<file path="src/rtl/led_pkg.sv">
// rtl/led_pkg.sv - shared constants and helpers for the multi-digit LED driver
package led_pkg;

    localparam logic [6:0] SEG_BLANK = 7'b1111111;

    // Active-low {a,b,c,d,e,f,g}; entry n is the pattern for hex digit n.
    localparam logic [15:0][6:0] SEG_TABLE = {
        7'b0111000,  // F
        7'b0110000,  // E
        7'b1000010,  // d
        7'b0110001,  // C
        7'b1100000,  // b
        7'b0001000,  // A
        7'b0000100,  // 9
        7'b0000000,  // 8
        7'b0001111,  // 7
        7'b0100000,  // 6
        7'b0100100,  // 5
        7'b1001100,  // 4
        7'b0000110,  // 3
        7'b0010010,  // 2
        7'b1001111,  // 1
        7'b0000001   // 0
    };

    // Bits needed to count 0..n-1, never less than one.
    function automatic int cnt_width(input int n);
        return (n <= 2) ? 1 : $clog2(n);
    endfunction

endpackage

</file>
<file path="src/rtl/hex_to_7seg.sv">
// rtl/hex_to_7seg.sv - combinational hex nibble to active-low seven-segment pattern
module hex_to_7seg
    import led_pkg::*;
(
    input  logic [3:0] nibble,
    output logic [6:0] seg
);

    // Straight table lookup; all 16 codes are defined.
    always_comb begin
        seg = SEG_TABLE[nibble];
    end

endmodule

</file>
<file path="src/rtl/multi_digit_led_driver.sv">
// rtl/multi_digit_led_driver.sv - time-multiplexed hex LED driver; optional LED_DIMMING_EN
module multi_digit_led_driver
    import led_pkg::*;
#(
    parameter int NUM_DIGITS   = 4,
    parameter int CLK_DIV      = 16,
    parameter int GUARD_CYCLES = 2
) (
    input  logic                    clk,
    input  logic                    reset,
    input  logic [4*NUM_DIGITS-1:0] signal_to_display,
    input  logic                    load,
    input  logic [NUM_DIGITS-1:0]   dp_mask,
    input  logic                    blank_lz,
`ifdef LED_DIMMING_EN
    input  logic [3:0]              brightness,
`endif
    output logic [NUM_DIGITS-1:0]   an,
    output logic [6:0]              seg,
    output logic                    dp,
    output logic                    frame_done
);

    localparam int CW = cnt_width(CLK_DIV);
    localparam int IW = cnt_width(NUM_DIGITS);
    localparam logic [CW-1:0] CNT_LAST  = CW'(CLK_DIV - 1);
    localparam logic [CW-1:0] GUARD_END = CW'(GUARD_CYCLES);
    localparam logic [IW-1:0] IDX_FIRST = IW'(NUM_DIGITS - 1);

    logic [CW-1:0] cnt_q, cnt_d;
    logic [IW-1:0] idx_q, idx_d;
    logic          boundary;

    logic [NUM_DIGITS-1:0][3:0] pend_q, pend_d;
    logic [NUM_DIGITS-1:0]      pend_dp_q, pend_dp_d;
    logic                       pend_flag_q, pend_flag_d;
    logic [NUM_DIGITS-1:0][3:0] shadow_q, shadow_d;
    logic [NUM_DIGITS-1:0]      shadow_dp_q, shadow_dp_d;

    logic [NUM_DIGITS-1:0] an_q, an_d;
    logic [6:0]            seg_q, seg_d;
    logic                  dp_q, dp_d;
    logic                  frame_done_q, frame_done_d;

    logic [NUM_DIGITS-1:0] lz_mask;
    logic                  zero_run;
    logic                  blank;
    logic                  dim_on;
    logic [3:0]            cur_nibble;
    logic [6:0]            dec_seg;

`ifdef LED_DIMMING_EN
    logic [3:0]  brightness_q, brightness_d;
    logic [31:0] rel;
`endif

    // Slot counter and digit index; index walks downward and wraps each frame.
    always_comb begin
        cnt_d    = cnt_q + 1'b1;
        idx_d    = idx_q;
        boundary = (idx_q == '0) && (cnt_q == CNT_LAST);
        if (cnt_q == CNT_LAST) begin
            cnt_d = '0;
            idx_d = (idx_q == '0) ? IDX_FIRST : idx_q - 1'b1;
        end
    end

    // Pending/shadow double buffer; shadow only changes at the frame boundary.
    always_comb begin
        pend_d      = pend_q;
        pend_dp_d   = pend_dp_q;
        pend_flag_d = pend_flag_q;
        shadow_d    = shadow_q;
        shadow_dp_d = shadow_dp_q;
        if (boundary) begin
            if (load) begin
                shadow_d    = signal_to_display;
                shadow_dp_d = dp_mask;
                pend_flag_d = 1'b0;
            end else if (pend_flag_q) begin
                shadow_d    = pend_q;
                shadow_dp_d = pend_dp_q;
                pend_flag_d = 1'b0;
            end
        end else if (load) begin
            pend_d      = signal_to_display;
            pend_dp_d   = dp_mask;
            pend_flag_d = 1'b1;
        end
    end

    // lz_mask[i] is set when every shadow nibble from i upward is zero.
    always_comb begin
        zero_run = 1'b1;
        lz_mask  = '0;
        for (int j = NUM_DIGITS - 1; j >= 0; j--) begin
            zero_run   = zero_run & (shadow_q[j] == 4'h0);
            lz_mask[j] = zero_run;
        end
    end

`ifdef LED_DIMMING_EN
    // Brightness gate: anode on for the first brightness+1 cycles of every 16 after guard.
    always_comb begin
        brightness_d = boundary ? brightness : brightness_q;
        rel          = 32'(cnt_q) - 32'(GUARD_CYCLES);
        dim_on       = ({1'b0, rel[3:0]} < ({1'b0, brightness_q} + 5'd1));
    end
`else
    // Without dimming the anode stays on for the whole non-guard region.
    always_comb begin
        dim_on = 1'b1;
    end
`endif

    assign cur_nibble = shadow_q[idx_q];

    hex_to_7seg u_hex_to_7seg (
        .nibble (cur_nibble),
        .seg    (dec_seg)
    );

    // Next pin values from the current scan position; registered below.
    always_comb begin
        blank        = blank_lz && (idx_q != '0) && lz_mask[idx_q];
        an_d         = '1;
        seg_d        = blank ? SEG_BLANK : dec_seg;
        dp_d         = blank ? 1'b1 : ~shadow_dp_q[idx_q];
        frame_done_d = boundary;
        if ((cnt_q >= GUARD_END) && dim_on) begin
            an_d[idx_q] = 1'b0;
        end
    end

    // State and output registers with asynchronous reset.
    always_ff @(posedge clk or posedge reset) begin
        if (reset) begin
            cnt_q        <= '0;
            idx_q        <= IDX_FIRST;
            pend_q       <= '0;
            pend_dp_q    <= '0;
            pend_flag_q  <= 1'b0;
            shadow_q     <= '0;
            shadow_dp_q  <= '0;
            an_q         <= '1;
            seg_q        <= SEG_BLANK;
            dp_q         <= 1'b1;
            frame_done_q <= 1'b0;
`ifdef LED_DIMMING_EN
            brightness_q <= 4'hF;
`endif
        end else begin
            cnt_q        <= cnt_d;
            idx_q        <= idx_d;
            pend_q       <= pend_d;
            pend_dp_q    <= pend_dp_d;
            pend_flag_q  <= pend_flag_d;
            shadow_q     <= shadow_d;
            shadow_dp_q  <= shadow_dp_d;
            an_q         <= an_d;
            seg_q        <= seg_d;
            dp_q         <= dp_d;
            frame_done_q <= frame_done_d;
`ifdef LED_DIMMING_EN
            brightness_q <= brightness_d;
`endif
        end
    end

    assign an         = an_q;
    assign seg        = seg_q;
    assign dp         = dp_q;
    assign frame_done = frame_done_q;

endmodule

</file>
<file path="config.mk">
export PLATFORM = ihp-sg13g2
export DESIGN_NAME = multi_digit_led_driver
export DESIGN_NICKNAME = d
export VERILOG_FILES = /design/src/rtl/led_pkg.sv /design/src/rtl/hex_to_7seg.sv /design/src/rtl/multi_digit_led_driver.sv
export SDC_FILE = /design/constraint.sdc
export NUM_CORES = 1
export LEC_CHECK = 0
export BUFFER_PORTS_ARGS = -buffer_cell sg13g2_buf_2
export CAP_MARGIN = 30
export CELL_PAD_IN_SITES_DETAIL_PLACEMENT = 1
export CELL_PAD_IN_SITES_GLOBAL_PLACEMENT = 2
export CORE_MARGIN = 22
export CORE_UTILIZATION = 44
export CTS_CLUSTER_SIZE = 7
export DETAILED_ROUTE_END_ITERATION = 10
export GPL_ROUTABILITY_DRIVEN = 0
export PLACE_DENSITY_LB_ADDON = 0.1
export SLEW_MARGIN = 20
export SYNTH_ARGS = -nofsm -noshare
export SYNTH_HDL_FRONTEND = slang
export SYNTH_HIERARCHICAL = 1
export SYNTH_SLANG_ARGS = --single-unit
</file>
<file path="constraint.sdc">
create_clock -name clk -period 2.97 [get_ports clk]
set_input_delay 0 -clock clk [delete_from_list [all_inputs] [get_ports clk]]
set_output_delay 0 -clock clk [all_outputs]
set_load 0.02 [all_outputs]
</file>
==> results of run 1 <==
## routing by layer
layer	track usage	vias up	share of wire
Metal3	0.0859	23	0.43
Metal4	0	2	0.0066
Metal1	-	1134	-
Metal5	0	-	0.00057
Metal2	0.144	918	0.56
## Yosys cell counts, drive strengths merged (2+ instances only)
cell type / n / area share
nor2b: 16 / 0.030
inv: 18 / 0.019
a22oi: 22 / 0.046
o21ai: 24 / 0.042
mux2: 21 / 0.073
xnor2: 4 / 0.011
a21oi: 2 / 0.0035
and2: 4 / 0.0073
nor3: 4 / 0.0083
mux4: 5 / 0.036
and4: 2 / 0.0059
buf: 20 / 0.056
nor2: 11 / 0.016
or4: 2 / 0.0056
nand2: 29 / 0.041
nand2b: 3 / 0.0062
dfrbpq: 60 / 0.56
nand4: 3 / 0.0062
nand3: 9 / 0.016
## power by group through the flow
| stage | clock, W | sequential (W) | combinational, W |
|---|---|---|---|
| final | 0.000633 | 0.00113 | 0.000120 |
| after detailed placement | 0 | 0.00114 | 0.000104 |
| after CTS | 0.000646 | 0.00113 | 0.000121 |
| after floorplan | 0 | 0.00113 | 0.0000771 |
| after global placement | 0 | 0.00114 | 0.000102 |
| after global routing | 0.000678 | 0.00113 | 0.000133 |
## cell type report
cell class              count  area [um2]
flip-flops and latches     60        2940
multi-input cells         165        1900
inverters                  18        99.8
repair buffers             86         889
fillers                   712        5240
clock inverters             4        21.8
clock buffers              17         392
## worst paths after layout
check,startpoint,end,depth (start not counted)
min in group asynchronous,reset,seg[1],3
min reg2reg,shadow_dp_q[1],shadow_dp_q[1],2
min,load,pend_q[3],3
max reg2reg,cnt_q[0],pend_dp_q[0],5
max in group asynchronous,reset,pend_q[0],6
max,cnt_q[0],pend_dp_q[0],5
## state kept, by name, indices dropped and copies added (netlist names)
signal	count
idx_q	2
shadow_dp_q	4
frame_done	1
an	4
shadow_q	16
pend_dp_q	4
cnt_q	4
seg	7
dp	1
pend_flag_q	1
pend_q	16
## per-stage QoR
stage | util | setup slack, ns | cells
after floorplan | - | 1.71 | 263
after global placement | 0.476 | 1.46 | 307
after detailed placement | 0.476 | 1.41 | 307
after CTS | 0.542 | 1.40 | 349
after global routing | 0.543 | 1.23 | 350
final | 0.543 | 1.43 | 350
## cells by family (layout without fill, tap and decap cells)
group           Yosys count  after routing
flops                    60             60
xor+xnor                  5              5
simple gates             85             85
mux                      26             26
buf+inv                  38            125
compound gates           49             49
## tightest hold or removal path, delay by kind of cell
family	cells	cell delay, ns
buf+inv	1	0.08
simple gates	1	0.10
mux	1	0.12
==> out/results.txt, run 1 <==
IO Pins = 37
Mapped Nets = 287
clock sink count = 60
Initial DRC Count = 65
Tcrit/Tclk final = 0.519
total gr overflow = 0
H-Tree Level Count = 4
flops & latches, synth = 60
final antenna diode count = 0
clock slew at reported path FFs = 0.03 ns
crit path time final = 1.54 ns
maximum vdd drop = 0.00616 V
Vias = 2077
largest family of logic cells by synthesized area = simple AND/OR/NAND/NOR gates
Area after DPL = 5460 um2
die width = 153 um
DR vias/cell = 5.93
simple-gate share of the synthesized area = 0.146
final net count = 372
Critical Path, Cell by Cell = and4_2 > nand3_1 > nand2_2 > buf_1 > mux2_1
die area = 23400 um2
most common cell after layout, fill and taps aside = dfrbpq_1
Initial Util = 0.455
failing checks = fanout limit
cts hold-fix bufs = 21
PD cells = 302 nW/um2
switch share = 0.155
mapped cell area = 5230 um2
crit end category = flop
global-route usage over all layers = 0.0558
Syn-to-layout area delta = 19.3%
FP Rows = 28
Max Root-Sink Buffers = 2
wl on Metal2 = 4.91 mm
RSZ-0062 raised after global routing = false
Final Hold Fails = 0
fraction of layout cells with a size suffix above 1 = 0.180
core area = 11500 um2
Required @ worst endpoint = 3.18 ns
Root Driver = buf_4
# DRC = 0
crit path kind = reg -> reg
tapcells inserted = 0
Compound-Gate Fraction of Synth Area = 0.0935
Slew @ Worst Pin = 0.329 ns
Reg2Reg Setup Slack = 1.43 ns
pin count of the biggest net entering global routing = 17
Hold/Removal Path Class = in -> reg
Port Buffers = 36
status = complete, but fails checks
cell leakage power = 343 nW
Post-Synthesis Cells = 263
worst skew pair latency = 0.33 ns
vias in the first global route = 2317
CP max-delay cell = nand3_1
Die H = 153 um
relative slew slack = 0.869
final setup vio count = 0
sequential power share = 0.600
DR WL Metal3 = 3.81 mm
CTS buffer count = 17
dpl hpwl = 6.67 mm
CTS tree = done
post-route cell area = 6240 um2
synthesized area per cell = 19.9 um2
top_reg_cell synth = dfrbpq_1
antenna-violating nets left = 0
commonest non-fill, non-tap cells in the layout = 60 x dfrbpq_1, 36 x buf_2, 28 x nand2_1, 28 x buf_1, 24 x o21ai_1
antenna violations before repair = 0
drt first pass iters = 4
Clock Power Share = 0.336
Post-Route Skew = 0.00353 ns
combinational share of power = 0.064
Max Freq = 649 MHz
yosys warns = 4
Post-CTS Setup Bufs = 0
mux share of post-synthesis cell area = 0.109
DR WL Metal4 = 58 um
final wirelength = 8.79 mm
CP bufs+invs = 1
first-pass GRT wire length = 14.5 mm
CP Data Arrival Time = 1.75 ns
crit path max fanout = 8
CP top delay family = simple AND/OR/NAND/NOR gates
post-CTS resize count = 0
Hold Slack = 0.0317 ns
max-fanout violation count = 1
setup tns final = 0 ns
Cell Int Power = 0.00159 W
max-cap viol count = 0
WL/cell = 25.1 um
post-synthesis cell type count = 35
Final Slew Violations = 0
switching power of the nets = 0.000292 W
XOR/XNOR Fraction of Synth Area = 0.0139
register area share after synthesis = 0.562
total chip power = 0.00188 W
crit start category = flop
delay of the slowest cell on the worst path = 0.30 ns
Note: power is estimated with default switching activity, not from simulation.
==> inputs of run 2 (changes only) <==
--- a/config.mk
+++ b/config.mk
@@ -10,7 +10,7 @@
 export CELL_PAD_IN_SITES_DETAIL_PLACEMENT = 1
 export CELL_PAD_IN_SITES_GLOBAL_PLACEMENT = 2
 export CORE_MARGIN = 22
-export CORE_UTILIZATION = 44
+export CORE_UTILIZATION = 40
 export CTS_CLUSTER_SIZE = 7
 export DETAILED_ROUTE_END_ITERATION = 10
 export GPL_ROUTABILITY_DRIVEN = 0
==> constraint.sdc (replaced) <==
create_clock -name clk -period 1.55 [get_ports clk]
set_input_delay 0 -clock clk [delete_from_list [all_inputs] [get_ports clk]]
set_output_delay 0 -clock clk [all_outputs]
set_load 0.02 [all_outputs]
==> run 2 against run 1 <==
  * The flow still finishes with violations (fanout limit)
  * Maximum frequency increased by 18%
  * Global-route usage barely moved
  * Power is 92% higher
  * Worst hold slack lost 0.029 ns
==> out/results.txt, run 2 (synthesis results as in run 1) <==
Max Root-Sink Buffers = 2 (unchanged)
tapcells inserted = 0 (unchanged)
status = complete, but fails checks
max-fanout violation count = 1 (unchanged)
Final Non-Filler Cells = 352 (+0.57%)
# DRC = 0 (unchanged)
antenna violations before repair = 0 (unchanged)
final antenna diode count = 0 (unchanged)
Final Hold Fails = 0 (unchanged)
max-cap viol count = 0 (unchanged)
crit start category = flop
antenna-violating nets left = 0 (unchanged)
drt first pass iters = 4 (unchanged)
failing checks = fanout limit
crit path max fanout = 8 (unchanged)
Final Slew Violations = 0 (unchanged)
final setup vio count = 0 (unchanged)
crit path kind = reg -> reg
DR vias/cell = 5.88 (-0.86%)
relative slew slack = 0.886 (+0.0170)
DP Cell Count = 309 (+0.65%)
post-CTS resize count = 0 (unchanged)
die area = 25100 um2 (+7.1%)
vias in the first global route = 2394 (+3.3%)
crit path time final = 1.30 ns (-0.240 ns)
final wirelength = 9.19 mm (+4.6%)
RSZ-0062 raised after global routing = false
Hold/Removal Path Class = in -> reg
H-Tree Level Count = 4 (unchanged)
pin count of the biggest net entering global routing = 17 (unchanged)
setup tns final = 0 ns (unchanged)
clock sink count = 60 (unchanged)
FP Rows = 30 (+7.1%)
cts hold-fix bufs = 22 (+4.8%)
PD cells = 577 nW/um2 (+91%)
first-pass GRT wire length = 15.3 mm (+5.6%)
CTS tree = done
total gr overflow = 0 (unchanged)
fraction of layout cells with a size suffix above 1 = 0.190 (+0.0103)
Post-CTS Setup Bufs = 0 (unchanged)
IO Pins = 37 (unchanged)
clock slew at reported path FFs = 0.03 ns (about the same)
Initial Util = 0.404 (-0.0518)
crit end category = flop
Slew @ Worst Pin = 0.287 ns (-0.0426 ns)
core area = 13000 um2 (+13%)
Die H = 158 um (+3.5%)
Port Buffers = 36 (unchanged)
global-route usage over all layers = 0.0555 (-0.000305)
Tcrit/Tclk final = 0.839 (+0.320)
Syn-to-layout area delta = 19.7%
die width = 158 um (+3.5%)
Fillers = 849 (+19%)
dpl hpwl = 6.97 mm (+4.6%)
Post-Route Skew = 0.00609 ns (+0.00255 ns)
worst skew pair latency = 0.33 ns (about the same)
cell leakage power = 433 nW (+26%)
maximum vdd drop = 0.00538 V (-13%)
most common cell after layout, fill and taps aside = dfrbpq_1
Vias = 2071 (-0.29%)
final net count = 374 (+0.54%)
Root Driver = buf_4
Max Freq = 769 MHz (+18%)
commonest non-fill, non-tap cells in the layout = 60 x dfrbpq_1, 40 x buf_2, 28 x nand2_1
WL/cell = 26.1 um (+4.0%)
Initial DRC Count = 81 (+25%)
Required @ worst endpoint = 1.75 ns (-1.43 ns)
Hold Slack = 0.00284 ns (-0.0289 ns)
total chip power = 0.00361 W (+92%)
CTS buffer count = 17 (unchanged)
CP Data Arrival Time = 1.50 ns (-0.25 ns)
## run 2: area by class of cell
type / instances / area, um2 / area share
clock buffers: 17 / 392 / 0.0626
clock inverters: 4 / 21.8 / 0.00348
inverters: 18 / 99.8 / 0.0159
multi-input cells: 165 / 1900 / 0.303
flip-flops and latches: 60 / 2940 / 0.470
repair buffers: 88 / 911 / 0.146
## run 2: path summary, 6_finish.rpt
check / start / end / slack, ns / depth (start not counted)
max: idx_q[0] / pend_q[10] / 0.25 / 5
min: blank_lz / dp / 0.003 / 3
max reg2reg: idx_q[0] / pend_q[10] / 0.25 / 5
min reg2reg: shadow_dp_q[2] / shadow_dp_q[2] / 0.29 / 2
max in group asynchronous: reset / dp / 0.73 / 5
min in group asynchronous: reset / pend_q[10] / 0.36 / 3
## run 2: layer usage
metal,track usage,routed length [um]
Metal5,0,0
Metal4,0,49
Metal3,0.0882,4070
Metal2,0.140,5070
## run 2: worst max-delay path, stage by stage (launching register included)
cell      delay, ns
dfrbpq_1       0.33
buf_1          0.21
nand3_1        0.15
nand2_2        0.13
buf_2          0.18
mux2_1         0.19
## run 2: where the power goes
group / total, W / internal [W] / switching, W
clock network: 0.00122 / 0.000783 / 0.000432
logic: 0.000233 / 0.000130 / 0.000103
registers: 0.00216 / 0.00213 / 0.0000289
## run 2: through the flow
stage                util  area [um2]  worst slack (ns)
detailed placement  0.424        5490             0.232
finish              0.483        6260             0.250
global route        0.483        6260             0.113
CTS                 0.483        6260             0.224
global placement    0.424        5490             0.257
floorplan               -        5230             0.290
==> inputs of run 3 (changes only) <==
--- a/config.mk
+++ b/config.mk
@@ -5,12 +5,13 @@
 export SDC_FILE = /design/constraint.sdc
 export NUM_CORES = 1
 export LEC_CHECK = 0
+export ABC_AREA = 1
 export BUFFER_PORTS_ARGS = -buffer_cell sg13g2_buf_2
 export CAP_MARGIN = 30
 export CELL_PAD_IN_SITES_DETAIL_PLACEMENT = 1
 export CELL_PAD_IN_SITES_GLOBAL_PLACEMENT = 2
 export CORE_MARGIN = 22
-export CORE_UTILIZATION = 40
+export CORE_UTILIZATION = 37
 export CTS_CLUSTER_SIZE = 7
 export DETAILED_ROUTE_END_ITERATION = 10
 export GPL_ROUTABILITY_DRIVEN = 0
==> constraint.sdc (replaced) <==
create_clock -name clk -period 1.29 [get_ports clk]
set_input_delay 0 -clock clk [delete_from_list [all_inputs] [get_ports clk]]
set_output_delay 0 -clock clk [all_outputs]
set_load 0.02 [all_outputs]
==> run 3 against run 2 <==
  * Largest cell class unchanged
  * Routed wire length is 21% higher
  * Largest power group unchanged
  * Flip-flop and latch count stayed put
  * Maximum frequency is 9.6% higher
  * The flow still finishes with violations (fanout limit)
  * Critical path depth is 5 higher
  * Final cell count is 42% higher
  * Utilization is 1.3 points lower
  * Clock skew is 0.0019 ns lower
  * Power is 17% higher
  * Global-route usage is 0.24 points higher
  * Via count is 32% higher
==> out/results.txt, run 3 <==
register area share after synthesis = 0.530 (-0.0317)
FF-to-FF End = pend_q[10]
# DRC = 0 (unchanged)
worst skew pair latency = 0.33 ns (about the same)
Die H = 166 um (+5.1%)
CP Data Arrival Time = 1.40 ns (-0.10 ns)
Tcrit/Tclk final = 0.920 (+0.0807)
Post-Route Skew = 0.00414 ns (-0.00195 ns)
crit start category = flop
relative slew slack = 0.882 (-0.00368)
Synth top area share = 0.530 (-0.0317)
crit path max fanout = 8 (unchanged)
core area = 14700 um2 (+14%)
vias in the first global route = 2943 (+23%)
beginning of the worst register-to-register path = idx_q[1]
WL/cell = 22.3 um (-15%)
Clock Power Share = 0.351 (+0.014)
Fillers = 1060 (+25%)
FP Rows = 32 (+6.7%)
clock slew at reported path FFs = 0.03 ns (about the same)
antenna violations before repair = 0 (unchanged)
cell leakage power = 479 nW (+11%)
final antenna diode count = 0 (unchanged)
Cell Int Power = 0.00357 W (+17%)
yosys warns = 4 (unchanged)
switch share = 0.157 (+0.000318)
Post-synth top cells = 167 x nand2_1, 60 x dfrbpq_1, 27 x nand3_1
cell taking the most area after synthesis = dfrbpq_1
max-cap viol count = 0 (unchanged)
max-fanout violation count = 1 (unchanged)
Slew @ Worst Pin = 0.296 ns (+0.00922 ns)
Syn-to-layout area delta = 25.2%
Root Driver = buf_4
Initial Util = 0.376 (-0.0279)
most common cell after layout, fill and taps aside = nand2_1
Mapped Nets = 411 (+43%)
flops & latches, synth = 60 (unchanged)
GR Util Metal2 = 0.148 (+0.00818)
pre-CTS WS = -0.0842 ns (-0.316 ns)
Final Slew Violations = 0 (unchanged)
CTS buffer count = 17 (unchanged)
post-synthesis cell type count = 23 (-34%)
Metal4 usage in global routing = 0 (unchanged)
commonest non-fill, non-tap cells in the layout = 165 x nand2_1, 60 x dfrbpq_1, 48 x buf_2
post-route setup slack = 0.104 ns (-0.146 ns)
final setup vio count = 0 (unchanged)
maximum vdd drop = 0.00668 V (+24%)
leading cell type by number of instances after synthesis = nand2_1
worst r2r path cells = 10 (+5)
crit path kind = reg -> reg
global-route usage over all layers = 0.0578 (+0.00235)
tapcells inserted = 0 (unchanged)
CTS tree = done
total gr overflow = 0 (unchanged)
sequential power share = 0.601 (+0.002)
clock sink count = 60 (unchanged)
switching power of the nets = 0.000662 W (+17%)
RSZ-0062 raised after global routing = false
pin count of the biggest net entering global routing = 17 (unchanged)
final net count = 522 (+40%)
Most Crowded Layer GR = Metal2
dpl hpwl = 8.63 mm (+24%)
Required @ worst endpoint = 1.51 ns (-0.24 ns)
top_reg_cell synth = dfrbpq_1
largest cells by area after synthesis = dfrbpq_1 53%, nand2_1 22%, nand3_1 4.4%
grt Metal3 use = 0.0901 (+0.00193)
combinational share of power = 0.048 (-0.016)
Vias = 2738 (+32%)
Port Buffers = 36 (unchanged)
synthesized area per cell = 14.3 um2 (-28%)
Reg2Reg Setup Slack = 0.10 ns (-0.15 ns)
post-route cell area = 6940 um2 (+11%)
mapped cell area = 5540 um2 (+6.0%)
PD cells = 609 nW/um2 (+5.6%)
status = complete, but fails checks
antenna-violating nets left = 0 (unchanged)
failing checks = fanout limit
DR vias/cell = 5.48 (-6.9%)
H-Tree Level Count = 4 (unchanged)
die area = 27700 um2 (+10%)
Max Freq = 843 MHz (+9.6%)
drt first pass iters = 4 (unchanged)
fraction of layout cells with a size suffix above 1 = 0.178 (-0.0123)
Hold/Removal Path Class = in -> async
crit end category = flop
Post-Synthesis Cells = 387 (+47%)
Initial DRC Count = 97 (+20%)
crit path time final = 1.19 ns (-0.114 ns)
first-pass GRT wire length = 18.3 mm (+20%)
IO Pins = 37 (unchanged)
die width = 166 um (+5.1%)
Final Hold Fails = 0 (unchanged)
Area after DPL = 6110 um2 (+11%)
final wirelength = 11.1 mm (+21%)
Max Root-Sink Buffers = 2 (unchanged)
setup tns final = 0 ns (unchanged)
==> run 3: power groups by stage <==
stage	combinational, W	clock (W)	sequential, W
after floorplan	0.0000968	0	0.00256
after global placement	0.000163	0	0.00256
after detailed placement	0.000168	0	0.00256
after CTS	0.000207	0.00153	0.00254
after global routing	0.000233	0.00161	0.00254
final	0.000205	0.00148	0.00254
==> run 3: cells by family (layout without fill, tap and decap cells) <==
group	after synthesis	in the layout	share of synthesized area
simple gates	260	260	0.377
flops	60	60	0.530
buf+inv	49	162	0.0589
compound gates	15	15	0.0258
xor+xnor	3	3	0.00786
==> run 3: worst max-delay path by stage <==
stage	slack (ns)	endpoint	from
3_3_place_gp	-0.05	idx_q[1]	idx_q[1]
6_report	0.10	pend_q[10]	idx_q[1]
4_1_cts	0.03	idx_q[1]	idx_q[1]
3_5_place_dp	-0.08	idx_q[1]	idx_q[1]
5_1_grt	0.005	pend_q[15]	idx_q[0]
2_1_floorplan	0.009	seg[3]	idx_q[0]
==> run 3: timing repair <==
item / 4_1_cts / 5_1_grt
endpoints found under the setup margin: 29 / 16
hold buffers: 21 / 0
gates resized for setup: 1 / 8
pin swaps: 2 / 0
setup buffers: 4 / 0
endpoints found under the hold margin: 40 / 0
==> run 3: critical path, stage by stage, from the launching register on <==
cell	delay, ns
dfrbpq_1	0.18
buf_1	0.09
nand2_2	0.06
inv_2	0.05
buf_2	0.14
nand3_1	0.10
buf_4	0.10
nand2_1	0.11
buf_4	0.15
nand2_1	0.06
nand2_1	0.03
==> run 3: stage by stage <==
| stage | power [W] | hold slack, ns | std cells | utilization |
|---|---|---|---|---|
| 6_report | 0.00423 | 0.0536 | 500 | 0.471 |
| 5_1_grt | 0.00438 | 0.0470 | 500 | 0.471 |
| 4_1_cts | 0.00427 | 0.0372 | 500 | 0.469 |
| 3_5_place_dp | 0.00273 | 0.187 | 454 | 0.414 |
| 3_3_place_gp | 0.00272 | 0.180 | 454 | 0.414 |
| 2_1_floorplan | 0.00266 | 0.107 | 387 | - |
==> run 3: area by class of cell <==
class / count / area (um2) / area share
Clock buffer: 17 / 392 / 0.0565
Clock inverter: 4 / 21.8 / 0.00314
Inverter: 29 / 171 / 0.0246
Multi-Input combinational cell: 278 / 2290 / 0.330
Sequential cell: 60 / 2940 / 0.424
Timing Repair Buffer: 112 / 1130 / 0.162
==> run 3: per-layer routing <==
metal   wire length (um)  share of wire
Metal2              6090           0.55
Metal3              4940           0.44
Metal4               111          0.010
Metal5                 0              0
